===== src/rtl/mmio_router_pkg.sv =====
// Shared constants for the MMIO router: target windows, target indices,
// busy-vector layout and FSM encoding.
package mmio_pkg;

    localparam int NUM_TGT   = 3;
    localparam int TGT_CLINT = 0;
    localparam int TGT_PLIC  = 1;
    localparam int TGT_UART  = 2;
    localparam int BUSY_ERR  = 3;

    localparam logic [31:0] CLINT_BASE = 32'h0200_0000;
    localparam logic [31:0] CLINT_SIZE = 32'h0001_0000;
    localparam logic [31:0] PLIC_BASE  = 32'h0C00_0000;
    localparam logic [31:0] PLIC_SIZE  = 32'h0400_0000;
    localparam logic [31:0] UART_BASE  = 32'h1000_0000;
    localparam logic [31:0] UART_SIZE  = 32'h0000_0100;

    typedef enum logic [1:0] {
        ST_IDLE  = 2'd0,
        ST_ISSUE = 2'd1,
        ST_WAIT  = 2'd2,
        ST_DONE  = 2'd3
    } state_t;

    // Unsigned wrap makes addresses below base land far above size.
    function automatic logic in_window(input logic [31:0] addr,
                                       input logic [31:0] base,
                                       input logic [31:0] size);
        return (addr - base) < size;
    endfunction

endpackage


===== src/rtl/mmio_router_if.sv =====
// Arbiter-side request/response and target-side access signals of the router.
// slave is the router view; master is the surrounding arbiter and targets.
interface mmio_router_if;
    logic [31:0] req_paddr;
    logic        req_le;
    logic        req_we;
    logic [31:0] req_wdata;
    logic [3:0]  busy;
    logic [31:0] rdata;
    logic        err;
    logic [2:0]  tgt_sel;
    logic [31:0] tgt_addr;
    logic        tgt_re;
    logic        tgt_we;
    logic [31:0] tgt_wdata;
    logic [2:0]  tgt_ack;
    logic [31:0] tgt_rdata_clint;
    logic [31:0] tgt_rdata_plic;
    logic [31:0] tgt_rdata_uart;

    modport slave (
        input  req_paddr, req_le, req_we, req_wdata,
        input  tgt_ack, tgt_rdata_clint, tgt_rdata_plic, tgt_rdata_uart,
        output busy, rdata, err, tgt_sel, tgt_addr, tgt_re, tgt_we, tgt_wdata
    );

    modport master (
        output req_paddr, req_le, req_we, req_wdata,
        output tgt_ack, tgt_rdata_clint, tgt_rdata_plic, tgt_rdata_uart,
        input  busy, rdata, err, tgt_sel, tgt_addr, tgt_re, tgt_we, tgt_wdata
    );
endinterface


===== src/rtl/mmio_router_decode.sv =====
// Combinational address decode: physical address to one-hot target,
// unmapped flag and offset within the selected window.
module mmio_decode
    import mmio_pkg::*;
(
    input  logic [31:0]        paddr,
    output logic [NUM_TGT-1:0] sel,
    output logic               unmapped,
    output logic [31:0]        offset
);

    always_comb begin
        sel    = '0;
        offset = '0;
        if (in_window(paddr, CLINT_BASE, CLINT_SIZE)) begin
            sel[TGT_CLINT] = 1'b1;
            offset         = paddr - CLINT_BASE;
        end else if (in_window(paddr, PLIC_BASE, PLIC_SIZE)) begin
            sel[TGT_PLIC] = 1'b1;
            offset        = paddr - PLIC_BASE;
        end else if (in_window(paddr, UART_BASE, UART_SIZE)) begin
            sel[TGT_UART] = 1'b1;
            offset        = paddr - UART_BASE;
        end
    end

    assign unmapped = (sel == '0);

endmodule


===== src/rtl/mmio_router.sv =====
// Dispatches the granted data-port access to CLINT, PLIC or UART and reports
// per-target busy, read data and an error pulse for unmapped or stuck accesses.
//
// state    | meaning
// ---------+-----------------------------------------------------------
// ST_IDLE  | waiting for an armed request
// ST_ISSUE | one-cycle access strobe to the selected target
// ST_WAIT  | strobe done, waiting for ack or timeout
// ST_DONE  | one cycle closing the transaction, busy/tgt_sel drop after
module mmio_router
    import mmio_pkg::*;
#(
    parameter int unsigned TIMEOUT_CYCLES = 255
) (
    input logic          CLK,
    input logic          RST_X,
    mmio_router_if.slave bus
);

    localparam logic [7:0] TMO_LOAD = 8'(TIMEOUT_CYCLES);

    state_t               state, state_nxt;
    logic                 armed, armed_nxt;
    logic                 is_wr, is_wr_nxt;
    logic [3:0]           busy_q, busy_nxt;
    logic [31:0]          rdata_q, rdata_nxt;
    logic                 err_q, err_nxt;
    logic [NUM_TGT-1:0]   sel_q, sel_nxt;
    logic [31:0]          addr_q, addr_nxt;
    logic                 re_q, re_nxt;
    logic                 we_q, we_nxt;
    logic [31:0]          wdata_q, wdata_nxt;
    logic [7:0]           tmo_cnt, tmo_nxt;

    logic [NUM_TGT-1:0]   dec_sel;
    logic                 dec_unmapped;
    logic [31:0]          dec_offset;
    logic                 req_any;
    logic                 ack_hit;
    logic [31:0]          ack_rdata;

    mmio_decode u_decode (
        .paddr    (bus.req_paddr),
        .sel      (dec_sel),
        .unmapped (dec_unmapped),
        .offset   (dec_offset)
    );

    assign req_any = bus.req_le | bus.req_we;
    assign ack_hit = |(bus.tgt_ack & sel_q);

    always_comb begin
        ack_rdata = '0;
        if (sel_q[TGT_CLINT])
            ack_rdata = bus.tgt_rdata_clint;
        else if (sel_q[TGT_PLIC])
            ack_rdata = bus.tgt_rdata_plic;
        else if (sel_q[TGT_UART])
            ack_rdata = bus.tgt_rdata_uart;
    end

    always_comb begin
        state_nxt = state;
        armed_nxt = armed;
        is_wr_nxt = is_wr;
        busy_nxt  = busy_q;
        rdata_nxt = rdata_q;
        err_nxt   = 1'b0;
        sel_nxt   = sel_q;
        addr_nxt  = addr_q;
        re_nxt    = 1'b0;
        we_nxt    = 1'b0;
        wdata_nxt = wdata_q;
        tmo_nxt   = tmo_cnt;

        // A request must be seen low before it can be accepted again.
        if (!req_any)
            armed_nxt = 1'b1;

        unique case (state)
            ST_IDLE: begin
                if (req_any && armed) begin
                    armed_nxt = 1'b0;
                    is_wr_nxt = bus.req_we;
                    wdata_nxt = bus.req_wdata;
                    tmo_nxt   = TMO_LOAD;
                    if (dec_unmapped) begin
                        busy_nxt           = '0;
                        busy_nxt[BUSY_ERR] = 1'b1;
                        err_nxt            = 1'b1;
                        if (!bus.req_we)
                            rdata_nxt = '0;
                        state_nxt = ST_DONE;
                    end else begin
                        busy_nxt  = {1'b0, dec_sel};
                        sel_nxt   = dec_sel;
                        addr_nxt  = dec_offset;
                        re_nxt    = !bus.req_we;
                        we_nxt    = bus.req_we;
                        state_nxt = ST_ISSUE;
                    end
                end
            end
            ST_ISSUE, ST_WAIT: begin
                if (ack_hit) begin
                    if (!is_wr)
                        rdata_nxt = ack_rdata;
                    busy_nxt  = '0;
                    sel_nxt   = '0;
                    state_nxt = ST_DONE;
                end else if (state == ST_ISSUE) begin
                    state_nxt = ST_WAIT;
                end else if (tmo_cnt == 8'd1) begin
                    rdata_nxt = '0;
                    err_nxt   = 1'b1;
                    state_nxt = ST_DONE;
                end else begin
                    tmo_nxt = tmo_cnt - 8'd1;
                end
            end
            ST_DONE: begin
                busy_nxt  = '0;
                sel_nxt   = '0;
                state_nxt = ST_IDLE;
            end
            default: state_nxt = ST_IDLE;
        endcase
    end

    always_ff @(posedge CLK or posedge RST_X) begin
        if (RST_X) begin
            state   <= ST_IDLE;
            armed   <= 1'b1;
            is_wr   <= 1'b0;
            busy_q  <= '0;
            rdata_q <= '0;
            err_q   <= 1'b0;
            sel_q   <= '0;
            addr_q  <= '0;
            re_q    <= 1'b0;
            we_q    <= 1'b0;
            wdata_q <= '0;
            tmo_cnt <= '0;
        end else begin
            state   <= state_nxt;
            armed   <= armed_nxt;
            is_wr   <= is_wr_nxt;
            busy_q  <= busy_nxt;
            rdata_q <= rdata_nxt;
            err_q   <= err_nxt;
            sel_q   <= sel_nxt;
            addr_q  <= addr_nxt;
            re_q    <= re_nxt;
            we_q    <= we_nxt;
            wdata_q <= wdata_nxt;
            tmo_cnt <= tmo_nxt;
        end
    end

    assign bus.busy      = busy_q;
    assign bus.rdata     = rdata_q;
    assign bus.err       = err_q;
    assign bus.tgt_sel   = sel_q;
    assign bus.tgt_addr  = addr_q;
    assign bus.tgt_re    = re_q;
    assign bus.tgt_we    = we_q;
    assign bus.tgt_wdata = wdata_q;

endmodule


===== src/flat_wrapper.sv =====
// flat-port wrapper written by rule: the top's interface ports become plain ports
module mmio_router_flat import mmio_pkg::*;
#(
    parameter int unsigned TIMEOUT_CYCLES = 255
)
  (CLK, RST_X, bus_req_paddr, bus_req_le, bus_req_we, bus_req_wdata, bus_tgt_ack, bus_tgt_rdata_clint, bus_tgt_rdata_plic, bus_tgt_rdata_uart, bus_busy, bus_rdata, bus_err, bus_tgt_sel, bus_tgt_addr, bus_tgt_re, bus_tgt_we, bus_tgt_wdata);
  mmio_router_if bus_i ();
  input logic CLK;
  input logic RST_X;
  input wire logic [$bits(bus_i.req_paddr)-1:0] bus_req_paddr;
  input wire logic [$bits(bus_i.req_le)-1:0] bus_req_le;
  input wire logic [$bits(bus_i.req_we)-1:0] bus_req_we;
  input wire logic [$bits(bus_i.req_wdata)-1:0] bus_req_wdata;
  input wire logic [$bits(bus_i.tgt_ack)-1:0] bus_tgt_ack;
  input wire logic [$bits(bus_i.tgt_rdata_clint)-1:0] bus_tgt_rdata_clint;
  input wire logic [$bits(bus_i.tgt_rdata_plic)-1:0] bus_tgt_rdata_plic;
  input wire logic [$bits(bus_i.tgt_rdata_uart)-1:0] bus_tgt_rdata_uart;
  output wire logic [$bits(bus_i.busy)-1:0] bus_busy;
  output wire logic [$bits(bus_i.rdata)-1:0] bus_rdata;
  output wire logic [$bits(bus_i.err)-1:0] bus_err;
  output wire logic [$bits(bus_i.tgt_sel)-1:0] bus_tgt_sel;
  output wire logic [$bits(bus_i.tgt_addr)-1:0] bus_tgt_addr;
  output wire logic [$bits(bus_i.tgt_re)-1:0] bus_tgt_re;
  output wire logic [$bits(bus_i.tgt_we)-1:0] bus_tgt_we;
  output wire logic [$bits(bus_i.tgt_wdata)-1:0] bus_tgt_wdata;
  assign bus_i.req_paddr = bus_req_paddr;
  assign bus_i.req_le = bus_req_le;
  assign bus_i.req_we = bus_req_we;
  assign bus_i.req_wdata = bus_req_wdata;
  assign bus_i.tgt_ack = bus_tgt_ack;
  assign bus_i.tgt_rdata_clint = bus_tgt_rdata_clint;
  assign bus_i.tgt_rdata_plic = bus_tgt_rdata_plic;
  assign bus_i.tgt_rdata_uart = bus_tgt_rdata_uart;
  assign bus_busy = bus_i.busy;
  assign bus_rdata = bus_i.rdata;
  assign bus_err = bus_i.err;
  assign bus_tgt_sel = bus_i.tgt_sel;
  assign bus_tgt_addr = bus_i.tgt_addr;
  assign bus_tgt_re = bus_i.tgt_re;
  assign bus_tgt_we = bus_i.tgt_we;
  assign bus_tgt_wdata = bus_i.tgt_wdata;
  mmio_router #(.TIMEOUT_CYCLES(TIMEOUT_CYCLES)) u_core (.CLK(CLK), .RST_X(RST_X), .bus(bus_i));
endmodule

===== config.mk =====
export PLATFORM = asap7
export DESIGN_NAME = mmio_router_flat
export DESIGN_NICKNAME = d
export VERILOG_FILES = /design/src/rtl/mmio_router_pkg.sv /design/src/rtl/mmio_router_if.sv /design/src/rtl/mmio_router_decode.sv /design/src/rtl/mmio_router.sv /design/src/flat_wrapper.sv
export SDC_FILE = /design/constraint.sdc
export NUM_CORES = 1
export LEC_CHECK = 0
export CAP_MARGIN = 10
export CORE_MARGIN = 1.2
export CORE_UTILIZATION = 55
export CORNER = WC
export DETAILED_ROUTE_END_ITERATION = 10
export DONT_BUFFER_PORTS = 1
export PLACE_DENSITY = 0.73
export SYNTH_ARGS = -nofsm -noshare
export SYNTH_HDL_FRONTEND = slang
export SYNTH_SLANG_ARGS = --single-unit

===== constraint.sdc =====
# times in ps, capacitances in fF
create_clock -name CLK -period 812 [get_ports CLK]
set_input_delay 81.2 -clock CLK [delete_from_list [all_inputs] [get_ports CLK]]
set_output_delay 81.2 -clock CLK [all_outputs]
set_load 3 [all_outputs]

* After elaboration in Yosys (flattened, before gate mapping) *
Index checks and enable logic that the tools add are counted.

word-level totals
  flip-flop bits (word level) = 118

cells by class
  muxes and demuxes = 53
  $lt $le $gt $ge = 3
  add/subtract/negate cells = 4
  bitwise logic cells = 3
  equal/unequal tests = 16
  reduce and logical (&&, ||, !) cells = 14

operator list
  kind                                                                             number
  32-bit two-way mux                                                               13
  32-bit case mux with 2 select lines                                              1
  32-bit by 17-bit less-than comparator with 1-bit output (second input constant)  1
  32-bit by 27-bit less-than comparator with 1-bit output (second input constant)  1
  32-bit by 9-bit less-than comparator with 1-bit output (second input constant)   1
  8-bit two-way mux                                                                4
  32-bit by 26-bit subtractor with 32-bit output (second input constant)           1
  32-bit by 28-bit subtractor with 32-bit output (second input constant)           1
  32-bit by 29-bit subtractor with 32-bit output (second input constant)           1
  1-bit two-way mux                                                                18
  8-bit case mux with 2 select lines                                               1
  2-bit two-way mux                                                                6
  4-bit two-way mux                                                                3
  4-bit case mux with 3 select lines                                               1
  2-bit inequality test (second input constant)                                    5
  3-bit two-way mux                                                                3
  3-bit case mux with 3 select lines                                               1
  8-bit by 1-bit == test with 1-bit output (second input constant)                 1
  8-bit by 1-bit subtractor with 8-bit output (second input constant)              1
  7-bit AND reduction                                                              1
  2-bit by 1-bit inequality test with 1-bit output (second input constant)         3
  2-bit case mux with 3 select lines                                               1
  2-bit AND reduction                                                              3
  3-bit AND reduction                                                              2
  other kinds (18)                                                                 19

* Logic depth before layout (Yosys ltp) *
Gate-level depths: netlist (run 1).

  depth after elaboration = 9
  gate-level depth with buffers = 8
  mapped depth without buffers = 5

* Modules after synthesis *
From an unflattened synthesis (run 1), not the netlist that was laid out.

second synthesis, totals
  cell total of the unflattened synthesis = 758
  area total of the unflattened synthesis = 103.853 µm²

modules (own cells, without submodules)
  module       area each (µm²)  cells each  times used
  mmio_router  98.619           703         1
  mmio_decode  5.234            55          1

* Least setup slack after synthesis (run 1) *
OpenSTA, ideal clock, no wires.

  kind = register to register
  start = register u_core.tmo_cnt[1]
  end = register u_core.rdata_q[7], in the netlist u_core.bus.rdata[7]
  data arrival time = 434.2 ps
  setup slack = 366.6 ps
  clock period less this slack = 445.4 ps
  library setup time = 11.2 ps
  stages on the path, launching flop included = 8
  required time = 800.8 ps
  cell sequence = DFFASRHQNx1 -> AND5x2 -> AND4x1 -> NAND3x1 -> AO21x1 -> BUFx3 -> AO32x1 -> BUFx2

between the ends
  cells in the longest elaborated chain, start to end = 3

RTL lines
  what                                                               RTL line            text
  start: declaration                                                 mmio_router.sv:33   logic [7:0] tmo_cnt, tmo_nxt;
  start signal: assignment                                           mmio_router.sv:156  tmo_cnt <= tmo_nxt;
  8-bit by 1-bit == test with 1-bit output                           mmio_router.sv:113  end else if (tmo_cnt == 8'd1) begin
  3-bit by 1-bit inequality test with 1-bit output (no source line)  n/a
  7-bit AND reduction (no source line)                               n/a
  end signal: assignment                                             mmio_router.sv:149  rdata_q <= rdata_nxt;
  end: declaration                                                   mmio_router.sv:26   logic [31:0] rdata_q, rdata_nxt;

No other way between the ends.
A chain may end at the register's enable or synchronous reset.

* Final worst setup path (run 1) *
  start = register u_core.sel_q[0], in the netlist u_core.bus.tgt_sel[0]
  end = register u_core.rdata_q[1], in the netlist u_core.bus.rdata[1]

between the ends
  cells in the longest elaborated chain, start to end = 4

RTL lines
  what                                                                                         RTL line                               text
  start: declaration                                                                           mmio_router.sv:28                      logic [NUM_TGT-1:0] sel_q, sel_nxt;
  start signal: assignment                                                                     mmio_router.sv:151                     sel_q <= sel_nxt;
  3-bit AND or 32-bit two-way mux (tied branches)                                              mmio_router.sv:50, mmio_router.sv:54
  3-bit OR reduction or 32-bit two-way mux (tied branches)                                     mmio_router.sv:50, mmio_router.sv:106
  3-bit inequality test (no source line) (tied with other cells)                               n/a
  7-bit AND reduction (no source line) or 32-bit case mux with 2 select lines (tied branches)  n/a

Parallel ways exist; a longest one is shown, timed or not. The select of a mux whose other input is x is not followed.

==> results of run 1 <==
## cell families after synthesis
kind of cell    count (synthesis)  synth area share, %
compound gates                214                 28.8
buf+inv                       202                 13.3
simple gates                   83                 9.04
flops                         112                 48.5
xor+xnor                        1                0.183
other cells                     2               0.0999
## synth_stat cells
| library cell | number |
|---|---|
| OAI21x1 | 3 |
| TIEHIx1 | 1 |
| AND2x2 | 8 |
| AO32x1 | 35 |
| OR4x1 | 9 |
| AND5x2 | 1 |
| XOR2x2 | 1 |
| BUFx6f | 2 |
| INVx2 | 1 |
| BUFx12f | 1 |
| OA222x2 | 1 |
| AO21x2 | 11 |
| DFFASRHQNx1 | 112 |
| AO221x1 | 33 |
| OR5x1 | 5 |
| AO222x2 | 1 |
| TIELOx1 | 1 |
| AO22x2 | 8 |
| AO211x2 | 1 |
| NAND2x1 | 6 |
| OA211x2 | 18 |
| NOR3x1 | 1 |
| AO31x2 | 6 |
| OA21x2 | 75 |
| AND4x1 | 2 |
| AO21x1 | 21 |
| OR3x1 | 4 |
| NAND3x1 | 1 |
| BUFx2 | 72 |
| OR2x2 | 35 |
| AND3x1 | 5 |
| INVx1 | 119 |
| AO22x1 | 1 |
| NOR2x1 | 6 |
| BUFx3 | 7 |
## area by class of cell
class                   count  area (sq um)  area share [%]
clock buffers              11          1.30            1.36
clock inverters             5         0.758           0.795
inverters                 120          5.32            5.58
multi-input cells         298          33.3            34.9
flip-flops and latches    112          42.5            44.5
well taps                  92          2.68            2.81
tie cells                 118          5.16            5.41
repair buffers             60          4.42            4.63
## routing by layer
metal	vias to the layer above	track usage, %	wire length [um]
M3	672	19.6	939
M5	3	6.11	194
M4	184	4.70	331
M1	2174	-	-
M6	0	0	2
M7	-	0	0
M2	3355	21.9	604
## what timing repair did
action,in CTS,in global routing
setup endpoints to repair,0,0
endpoints found under the hold margin,21,41
setup buffers,0,0
hold buffers,12,41
## per-stage QoR
step	hold slack [ps]	setup slack [ps]	utilization (%)
after floorplan	89.5	49.0	-
after global placement	92.6	249	57.5
after detailed placement	92.8	234	57.5
after CTS	0.588	228	59.4
after global routing	1.14	209	61.3
final	10.1	232	61.3
## flip-flops by register name, indices dropped and copies added, names as in the netlist
name / flops
u_core.bus.busy: 4
u_core.bus.tgt_addr: 26
u_core.bus.tgt_we: 1
u_core.armed: 1
u_core.tmo_cnt: 8
u_core.bus.tgt_wdata: 32
u_core.bus.err: 1
u_core.bus.tgt_re: 1
u_core.bus.rdata: 32
u_core.is_wr: 1
u_core.bus.tgt_sel: 3
u_core.state: 2
## path summary, 6_finish.rpt
kind / endpoint / slack, ps / startpoint
hold reg to reg: u_core.is_wr$_DFFE_PP0P_ / 114 / u_core.is_wr$_DFFE_PP0P_
min in group asynchronous: u_core.bus.tgt_wdata[11]$_DFFE_PP0P_ / 28 / RST_X
max in group asynchronous: u_core.armed$_DFF_PP1_ / 531 / RST_X
setup reg to reg: u_core.bus.rdata[1]$_DFFE_PP0P_ / 232 / u_core.bus.tgt_sel[0]$_DFFE_PP0P_
hold / removal: u_core.bus.rdata[27]$_DFFE_PP0P_ / 10 / bus_tgt_rdata_clint[27]
setup / recovery: u_core.bus.rdata[1]$_DFFE_PP0P_ / 232 / u_core.bus.tgt_sel[0]$_DFFE_PP0P_
## where the power goes
part	internal, mW	total (mW)	switching (mW)
clock	0.0266	0.0704	0.0438
combinational	0.0596	0.154	0.0938
sequential	0.139	0.155	0.0158
total	0.225	0.379	0.153
==> results.toml, run 1 <==
[worst_setup_path]
worstSetupPathType = "reg2reg"
crit_buf_inv = 2
crit_family = "compound AO/OA/AOI/OAI gates"
path_max_fanout = 33
worst-path-stages = 6
cp_slowest_stage_delay_ps = 100
crit_path_top_delay_cell = "DFFASRHQNx1"
cp_common_cell = "BUFx2"
required_ps = 883
crit_arrival_ps = 651
worstPathCellList = "BUFx2, OA222x2, OA21x2, AO21x1, BUFx2, AO32x1"
endpoint_kind = "register"
cp-start-kind = "register"
r2r_cells = 6

[die]
start_util_pct = 56.3
dieArea_sq_um = 225
die_w_um = 15.0
coreArea_sq_um = 156
io_pins = 273
dieHeight_um = 15.0
rows = 46

[clock_network]
postCtsResizedCells = 0
clk_latency_ps = 101
clock-root-buffer = "BUFx4"
ctsLongestPathBuffers = 2
cts_buffers = 9
htree_num_levels = 3
cts_tree = "done"
clkTransAtPathRegs_ps = 48
cts_num_sinks = 112

[place]
place_area_sq_um = 89.5
gp_congestion = 0.621
dp_hpwl_um = 1520
dpl.cell_count = 747
io_buffers = 0

[detailed_routing]
ant_nets = 0
finalWirelength_um = 2070
drcViolationCount = 0
firstDrtPassIters = 4
wl_per_cell_um = 2.54
drt_iter0_drc = 232
vias = 6388
drt-vias-per-instance = 7.83

[final_layout]
diodes = 0
fin_area_sq_um = 95.4
area_delta_synth_final_pct = 8.99
fillers = 773
drive_above_1_share_pct = 33.8
stdcell_count = 816
nets = 886
layout_common_cells = "INVx1, DFFASRHQNx1, TIEHIx1"
layout_commonest_cell = "INVx1"

[synthesis]
avgSynthCellArea_sq_um = 0.143
synth_top_area_share_pct = 48.5
yosys.area.top_type = "DFFASRHQNx1"
ys_ff_latch = 112
syn_area_sq_um = 87.5
yosysWarningCount = 1
synthCells = 614
synth_area_leaders = "DFFASRHQNx1, OA21x2, BUFx2"
ys_seq_area_share_pct = 48.5
ys_types = 35

[timing]
worst_pin_slew_ps = 285
period_minus_slack_ps = 580
rsz0062_at_grt = "false"
setup_tns_ps = 0
max_freq_ghz = 1.72
final_hold_viol_count = 0
max_slew_margin_pct = 10.8
fin_crit_sh_pct = 71.5
finalClockSkew_ps = 9.42
setup_viol = 0
drv_slew = 0

[global_route]
grt_overflow = 0
grt_pass1_vias = 5605
grt_usage_pct = 10.5
grt_pass1_wl_um = 3050
grt_max_degree = 69

[min_path]
hold_class = "in2reg"
whs_path_depth = 2

[pwr]
max-vdd-ir-drop_v = 0.00142
finalPower_mw = 0.379
power_density_nw_per_um2 = 3980
leakage_nw = 916

[outcome]
outcome = "finished, final reports clean"

[flow_run]
maxCapViolCount = 0
Note: power is estimated with default switching activity, not from simulation.
==> run 2: changes to the inputs <==
--- a/config.mk
+++ b/config.mk
@@ -5,6 +5,7 @@
 export SDC_FILE = /design/constraint.sdc
 export NUM_CORES = 1
 export LEC_CHECK = 0
+export ABC_AREA = 1
 export CAP_MARGIN = 10
 export CORE_MARGIN = 1.2
 export CORE_UTILIZATION = 55
==> constraint.sdc (replaced) <==
# times in ps, capacitances in fF
create_clock -name CLK -period 560 [get_ports CLK]
set_input_delay 56 -clock CLK [delete_from_list [all_inputs] [get_ports CLK]]
set_output_delay 56 -clock CLK [all_outputs]
set_load 3 [all_outputs]
==> run 2 against run 1 <==
Effect of this change: synthesized cell count increased by 27%; register-to-register slack lost 210 ps; fmax increased by 8.2%; critical path depth rose by 3; global-route usage rose by 1.2 points; power up 88%; utilization is 7.4 points higher; clock skew is 1.3 ps lower; synthesized area is 17% higher; die area is 14% higher; final cell count grew 45%; design area increased by 32%; highest routed layer is now M5.
==> results.toml, run 2 <==
[min_path]
hold_class = "in2reg"

[pwr]
power_frac_comb_pct = 51.5
clkPwrFrac_pct = 14.7
power_density_nw_per_um2 = 5660
leakage_nw = 1220
p_int_mw = 0.378
p_sw_share_pct = 46.9
finalPower_mw = 0.714
max-vdd-ir-drop_v = 0.00315
p_seq_share_pct = 33.7
power.switching_mw = 0.335

[synthesis]
avgSynthCellArea_sq_um = 0.131
ys_top_cells_by_count = "INVx1, DFFASRHQNx1, NAND2x1"
synth_top_area_share_pct = 41.3
synth_compound_area_share_pct = 18.9
synth-main-ff-cell = "DFFASRHQNx1"
ys_types = 30
ys_ff_latch = 112
synthSimpleGateAreaFrac_pct = 29.2
async_reset_ff_share_pct = 100
synthXorXnorAreaFrac_pct = 0.937
synthCells = 782
ys_seq_area_share_pct = 41.3
synth_comb_area_leader = "simple AND/OR/NAND/NOR gates"
synth_area_leaders = "DFFASRHQNx1, NAND2x1, NOR2x1"
synth_fa_ha_area_share_pct = 0
yosys.area.top_type = "DFFASRHQNx1"
syn_area_sq_um = 103
yosysMostFrequentCell = "INVx1"
yosysWarningCount = 1

[die]
rows = 50
start_util_pct = 55.9
dieArea_sq_um = 258
coreArea_sq_um = 184
die_w_um = 16.1
io_pins = 273
dieHeight_um = 16.1

[place]
gp_congestion = 0.545
place_area_sq_um = 108
dp_hpwl_um = 1710
dpl_worst_slack_ps = 55.6
io_buffers = 0

[timing]
setup_viol = 0
final_hold_viol_count = 0
fin_crit_sh_pct = 95.8
setup_ws_ps = 23.7
max_slew_margin_pct = 17.9
worst_pin_slew_ps = 263
drv_slew = 0
setup_tns_ps = 0
rsz0062_at_grt = "false"
period_minus_slack_ps = 536
max_freq_ghz = 1.86
finalClockSkew_ps = 8.14

[global_route]
grt_max_degree = 86
m2_usage_pct = 24.2
grt_overflow = 0
grt_pass1_vias = 7801
grt_pass1_wl_um = 3950
m4_usage_pct = 5.42
gr-usage-m3_pct = 23.6
grt-busiest-layer = "M2"
grt_usage_pct = 11.7

[detailed_routing]
ant_nets = 0
drt-vias-per-instance = 6.72
firstDrtPassIters = 4
wl_per_cell_um = 2.15
drt_iter0_drc = 230
drcViolationCount = 0
finalWirelength_um = 2550
vias = 7974

[worst_setup_path]
crit_path_top_delay_cell = "DFFASRHQNx1"
endpoint_kind = "register"
worstPathCellList = "AND2x4, INVx1, NOR2x1, INVx1, NOR2x2, NAND2x1, BUFx2, NAND2x1, BUFx2"
crit_arrival_ps = 610
cp-start-kind = "register"
cp_slowest_stage_delay_ps = 120
required_ps = 634
worstSetupPathType = "reg2reg"
reg2reg_slack_ps = 24
path_max_fanout = 18

[clock_network]
clock-root-buffer = "BUFx4"
htree_num_levels = 3
cts_tree = "done"
clk_latency_ps = 101
post-cts-setup-buffers = 0
cts_buffers = 9
cts_num_sinks = 112
clkTransAtPathRegs_ps = 56
ctsLongestPathBuffers = 2

[final_layout]
nets = 1249
layout_commonest_cell = "BUFx2"
area_delta_synth_final_pct = 22.9
diodes = 0
drive_above_1_share_pct = 25.0
layout_common_cells = "BUFx2, INVx1, DFFASRHQNx1, TIEHIx1, NAND2x1"
fin_area_sq_um = 126
fillers = 903

[flow_run]
maxCapViolCount = 0

[outcome]
outcome = "finished, final reports clean"
run 2: changes by cell type after synthesis, moves of 42 or more:
cell / before / now
NOR2x1: 6 / 93
AND3x1: 5 / 47
OAI21x1: 3 / 50
NAND2x1: 6 / 103
OA21x2: 75 / 2
AO21x1: 21 / 78
run 2: layer usage:
metal / vias up / routed length [um]
M7: - / 0
M6: 0 / 0
M5: 0 / 140
M4: 148 / 388
M3: 664 / 1250
M2: 4210 / 768
M1: 2952 / -
run 2: logic make-up (layout without fill, tap and decap cells):
kind of cell	Yosys count	count (layout)
other	2	118
xor gates and xnor gates	6	6
DFF	112	112
buffers and inverters	181	370
and+or+nand+nor	304	304
AOI/OAI and AO/OA	177	177
run 2: layout make-up:
type	instances	area (sq um)	area share (%)
multi-input cells	487	50.4	39.9
clock inverters	7	1.88	1.49
inverters	132	5.93	4.70
flip-flops and latches	112	42.5	33.6
clock buffers	9	0.919	0.728
tie cells	118	5.16	4.09
well taps	100	2.92	2.31
repair buffers	222	16.5	13.1
run 2: worst max-delay path, delay by kind of cell (launching register included):
| family | cells | cell delay (ps) |
|---|---|---|
| simple gates | 5 | 233 |
| buf+inv | 4 | 144 |
| flops | 1 | 120 |
run 2: repair_timing:
| action | 4_1_cts | 5_1_grt |
|---|---|---|
| hold buffers | 197 | 9 |
| setup endpoints to repair | 0 | 1 |
| hold endpoints to repair | 177 | 11 |
| gates resized for setup | 0 | 1 |
run 2: metrics by stage:
step	util [%]	std cells	hold slack [ps]
after global placement	59.0	965	47.7
after detailed placement	59.0	965	47.4
final	68.7	1187	6.57
after CTS	68.3	1178	-3.47
after floorplan	-	898	45.6
after global routing	68.7	1187	1.44
run 2: power by group through the flow:
| stage | combinational [mW] | sequential, mW | clock (mW) |
|---|---|---|---|
| final | 0.368 | 0.241 | 0.105 |
| after CTS | 0.361 | 0.239 | 0.106 |
| after floorplan | 0.283 | 0.239 | 0 |
| after global routing | 0.386 | 0.244 | 0.112 |
| after detailed placement | 0.308 | 0.243 | 0 |
| after global placement | 0.303 | 0.243 | 0 |
run 2: path summary, 6_finish.rpt:
| check | start | to | depth (start not counted) |
|---|---|---|---|
| setup / recovery | u_core.state[0]$_DFFE_PP0P_ | u_core.bus.tgt_addr[17]$_DFFE_PP0P_ | 9 |
| hold reg to reg | u_core.bus.busy[0]$_DFFE_PP0P_ | u_core.bus.busy[0]$_DFFE_PP0P_ | 1 |
| max in group asynchronous | RST_X | u_core.bus.tgt_wdata[28]$_DFFE_PP0P_ | 4 |
| hold / removal | bus_req_le | u_core.armed$_DFF_PP1_ | 4 |
| min in group asynchronous | RST_X | u_core.bus.tgt_wdata[27]$_DFFE_PP0P_ | 3 |
| setup reg to reg | u_core.state[0]$_DFFE_PP0P_ | u_core.bus.tgt_addr[17]$_DFFE_PP0P_ | 9 |
==> run 3: changes to the inputs <==
--- a/config.mk
+++ b/config.mk
@@ -8,11 +8,10 @@
 export ABC_AREA = 1
 export CAP_MARGIN = 10
 export CORE_MARGIN = 1.2
-export CORE_UTILIZATION = 55
+export CORE_UTILIZATION = 40
 export CORNER = WC
 export DETAILED_ROUTE_END_ITERATION = 10
 export DONT_BUFFER_PORTS = 1
-export PLACE_DENSITY = 0.73
 export SYNTH_ARGS = -nofsm -noshare
 export SYNTH_HDL_FRONTEND = slang
 export SYNTH_SLANG_ARGS = --single-unit
==> constraint.sdc (replaced) <==
# times in ps, capacitances in fF
create_clock -name CLK -period 580 [get_ports CLK]
set_input_delay 58 -clock CLK [delete_from_list [all_inputs] [get_ports CLK]]
set_output_delay 58 -clock CLK [all_outputs]
set_load 3 [all_outputs]
==> run 3 against run 2 <==
Effect of this change: fmax up 0.47%; combinational power shrank 4%; sequential share of layout area down 0.18 points; register-to-register slack improved by 23 ps; global-route usage is 3.0 points lower; sequential power down 4%; utilization decreased by 18 points; wire length fell by 1.9%; critical endpoint is now u_core.bus.tgt_wdata[7]$_DFFE_PP0P_.
==> results.toml, run 3 (same netlist as run 2, synthesis figures left out) <==
[outcome]
outcome = "finished, final reports clean"

[worst_setup_path]
endpoint_kind = "register"
worstSetupPathType = "reg2reg"
crit_arrival_ps = 637
path_max_fanout = 40
crit_path_top_delay_cell = "BUFx2"
cp-start-kind = "register"
crit_family = "buffers and inverters"
cp_slowest_stage_delay_ps = 149
worstPathCellList = "AND2x4, INVx1, NOR2x1, BUFx2, NOR2x1, AO21x1, BUFx2"
crit_buf_inv = 3
required_ps = 683

[timing]
setup_tns_ps = 0
max_slew_margin_pct = 14.9
rsz0062_at_grt = "false"
finalClockSkew_ps = 11.3
max_freq_ghz = 1.87
fin_crit_sh_pct = 92.0
worst_pin_slew_ps = 272
period_minus_slack_ps = 534
drv_slew = 0
setup_viol = 0
final_hold_viol_count = 0

[pwr]
leakage_nw = 1230
max-vdd-ir-drop_v = 0.00238
power_density_nw_per_um2 = 5460
finalPower_mw = 0.693

[clock_network]
clock-root-buffer = "BUFx4"
clkTransAtPathRegs_ps = 61
clk_latency_ps = 105
cts_buffers = 9
cts_num_sinks = 112
ctsLongestPathBuffers = 2
htree_num_levels = 3
post-cts-setup-buffers = 0
cts_tree = "done"

[detailed_routing]
finalWirelength_um = 2500
wl_per_cell_um = 2.08
drt-vias-per-instance = 6.43
wl_m4_um = 341
m2_length_um = 921
vias = 7749
drt_iter0_drc = 124
drcViolationCount = 0
firstDrtPassIters = 4
ant_nets = 0
wl_m3_um = 1120

[final_layout]
diodes = 0
layout_commonest_cell = "BUFx2"
layout_common_cells = "BUFx2, INVx1, DFFASRHQNx1, TIEHIx1, NAND2x1"
area_delta_synth_final_pct = 23.5
drive_above_1_share_pct = 25.2
fin_area_sq_um = 127
nets = 1252

[global_route]
grt_usage_pct = 8.75
grt_pass1_wl_um = 3860
grt_pass1_vias = 7319
grt_max_degree = 62
grt_overflow = 0

[min_path]
hold_class = "in2reg"

[place]
place_area_sq_um = 109
io_buffers = 0
dp_hpwl_um = 1740
gp_congestion = 0.540

[flow_run]
maxCapViolCount = 0

[die]
die_w_um = 18.4
start_util_pct = 41.2
rows = 58
io_pins = 273
coreArea_sq_um = 249
dieHeight_um = 18.4
dieArea_sq_um = 339
run 3: cell count changes in the layout (fill, tap and decap cells not counted):
cell          previous run  this run
BUFx3                    7         3
BUFx5                    2         4
INVx5                    2         1
BUFx2                  211       216
INVx11                   0         1
CKINVDCx5p33             3         1
CKINVDCx11               0         1
INVx8                    1         2
run 3: power breakdown:
part	internal (mW)	switching (mW)
Clock	0.0340	0.0764
Combinational	0.136	0.215
Sequential	0.198	0.0320
Total	0.369	0.323
run 3: routing by layer:
layer,global-route usage (%),part of all wire [%]
M6,0,0
M3,16.1,45
M4,4.70,14
M7,0,0
M5,2.57,4.8
M2,19.9,37
run 3: area by class of cell:
| cell class | instances | area [sq um] |
|---|---|---|
| Clock buffer | 9 | 0.919 |
| Clock inverter | 7 | 1.85 |
| Fill cell | 1278 | 123 |
| Inverter | 132 | 5.93 |
| Multi-Input combinational cell | 487 | 50.4 |
| Sequential cell | 112 | 42.5 |
| Tap cell | 116 | 3.38 |
| Tie cell | 118 | 5.16 |
| Timing Repair Buffer | 225 | 16.8 |
run 3: worst register-to-register path, stage delays in order, from the launching register on:
cell	delay [ps]
DFFASRHQNx1	120
AND2x4	53
INVx1	30
NOR2x1	48
BUFx2	149
NOR2x1	61
AO21x1	41
BUFx2	30
run 3: path summary, 6_finish.rpt:
kind	slack, ps	endpoint	start	depth (start not counted)
max	46	u_core.bus.tgt_wdata[7]$_DFFE_PP0P_	u_core.state[0]$_DFFE_PP0P_	7
min	3	u_core.armed$_DFF_PP1_	bus_req_le	4
max reg2reg	46	u_core.bus.tgt_wdata[7]$_DFFE_PP0P_	u_core.state[0]$_DFFE_PP0P_	7
min reg2reg	81	u_core.bus.busy[0]$_DFFE_PP0P_	u_core.bus.busy[0]$_DFFE_PP0P_	1
max in group asynchronous	393	u_core.bus.rdata[5]$_DFFE_PP0P_	RST_X	4
min in group asynchronous	9	u_core.bus.tgt_wdata[27]$_DFFE_PP0P_	RST_X	3
run 3: timing repair:
action	CTS	global route
resized for setup	0	0
hold buffers	201	6
hold endpoints to repair	170	6
run 3: through the flow:
| stage | setup slack (ps) | instances | hold slack [ps] | util, % |
|---|---|---|---|---|
| 6_report | 46.2 | 1206 | 2.90 | 50.9 |
| 5_1_grt | 22.3 | 1206 | 0.324 | 50.9 |
| 4_1_cts | 49.9 | 1200 | -4.39 | 50.7 |
| 3_5_place_dp | 63.3 | 983 | 48.7 | 43.7 |
| 3_3_place_gp | 69.7 | 983 | 48.9 | 43.7 |
| 2_1_floorplan | 124 | 898 | 47.6 | - |
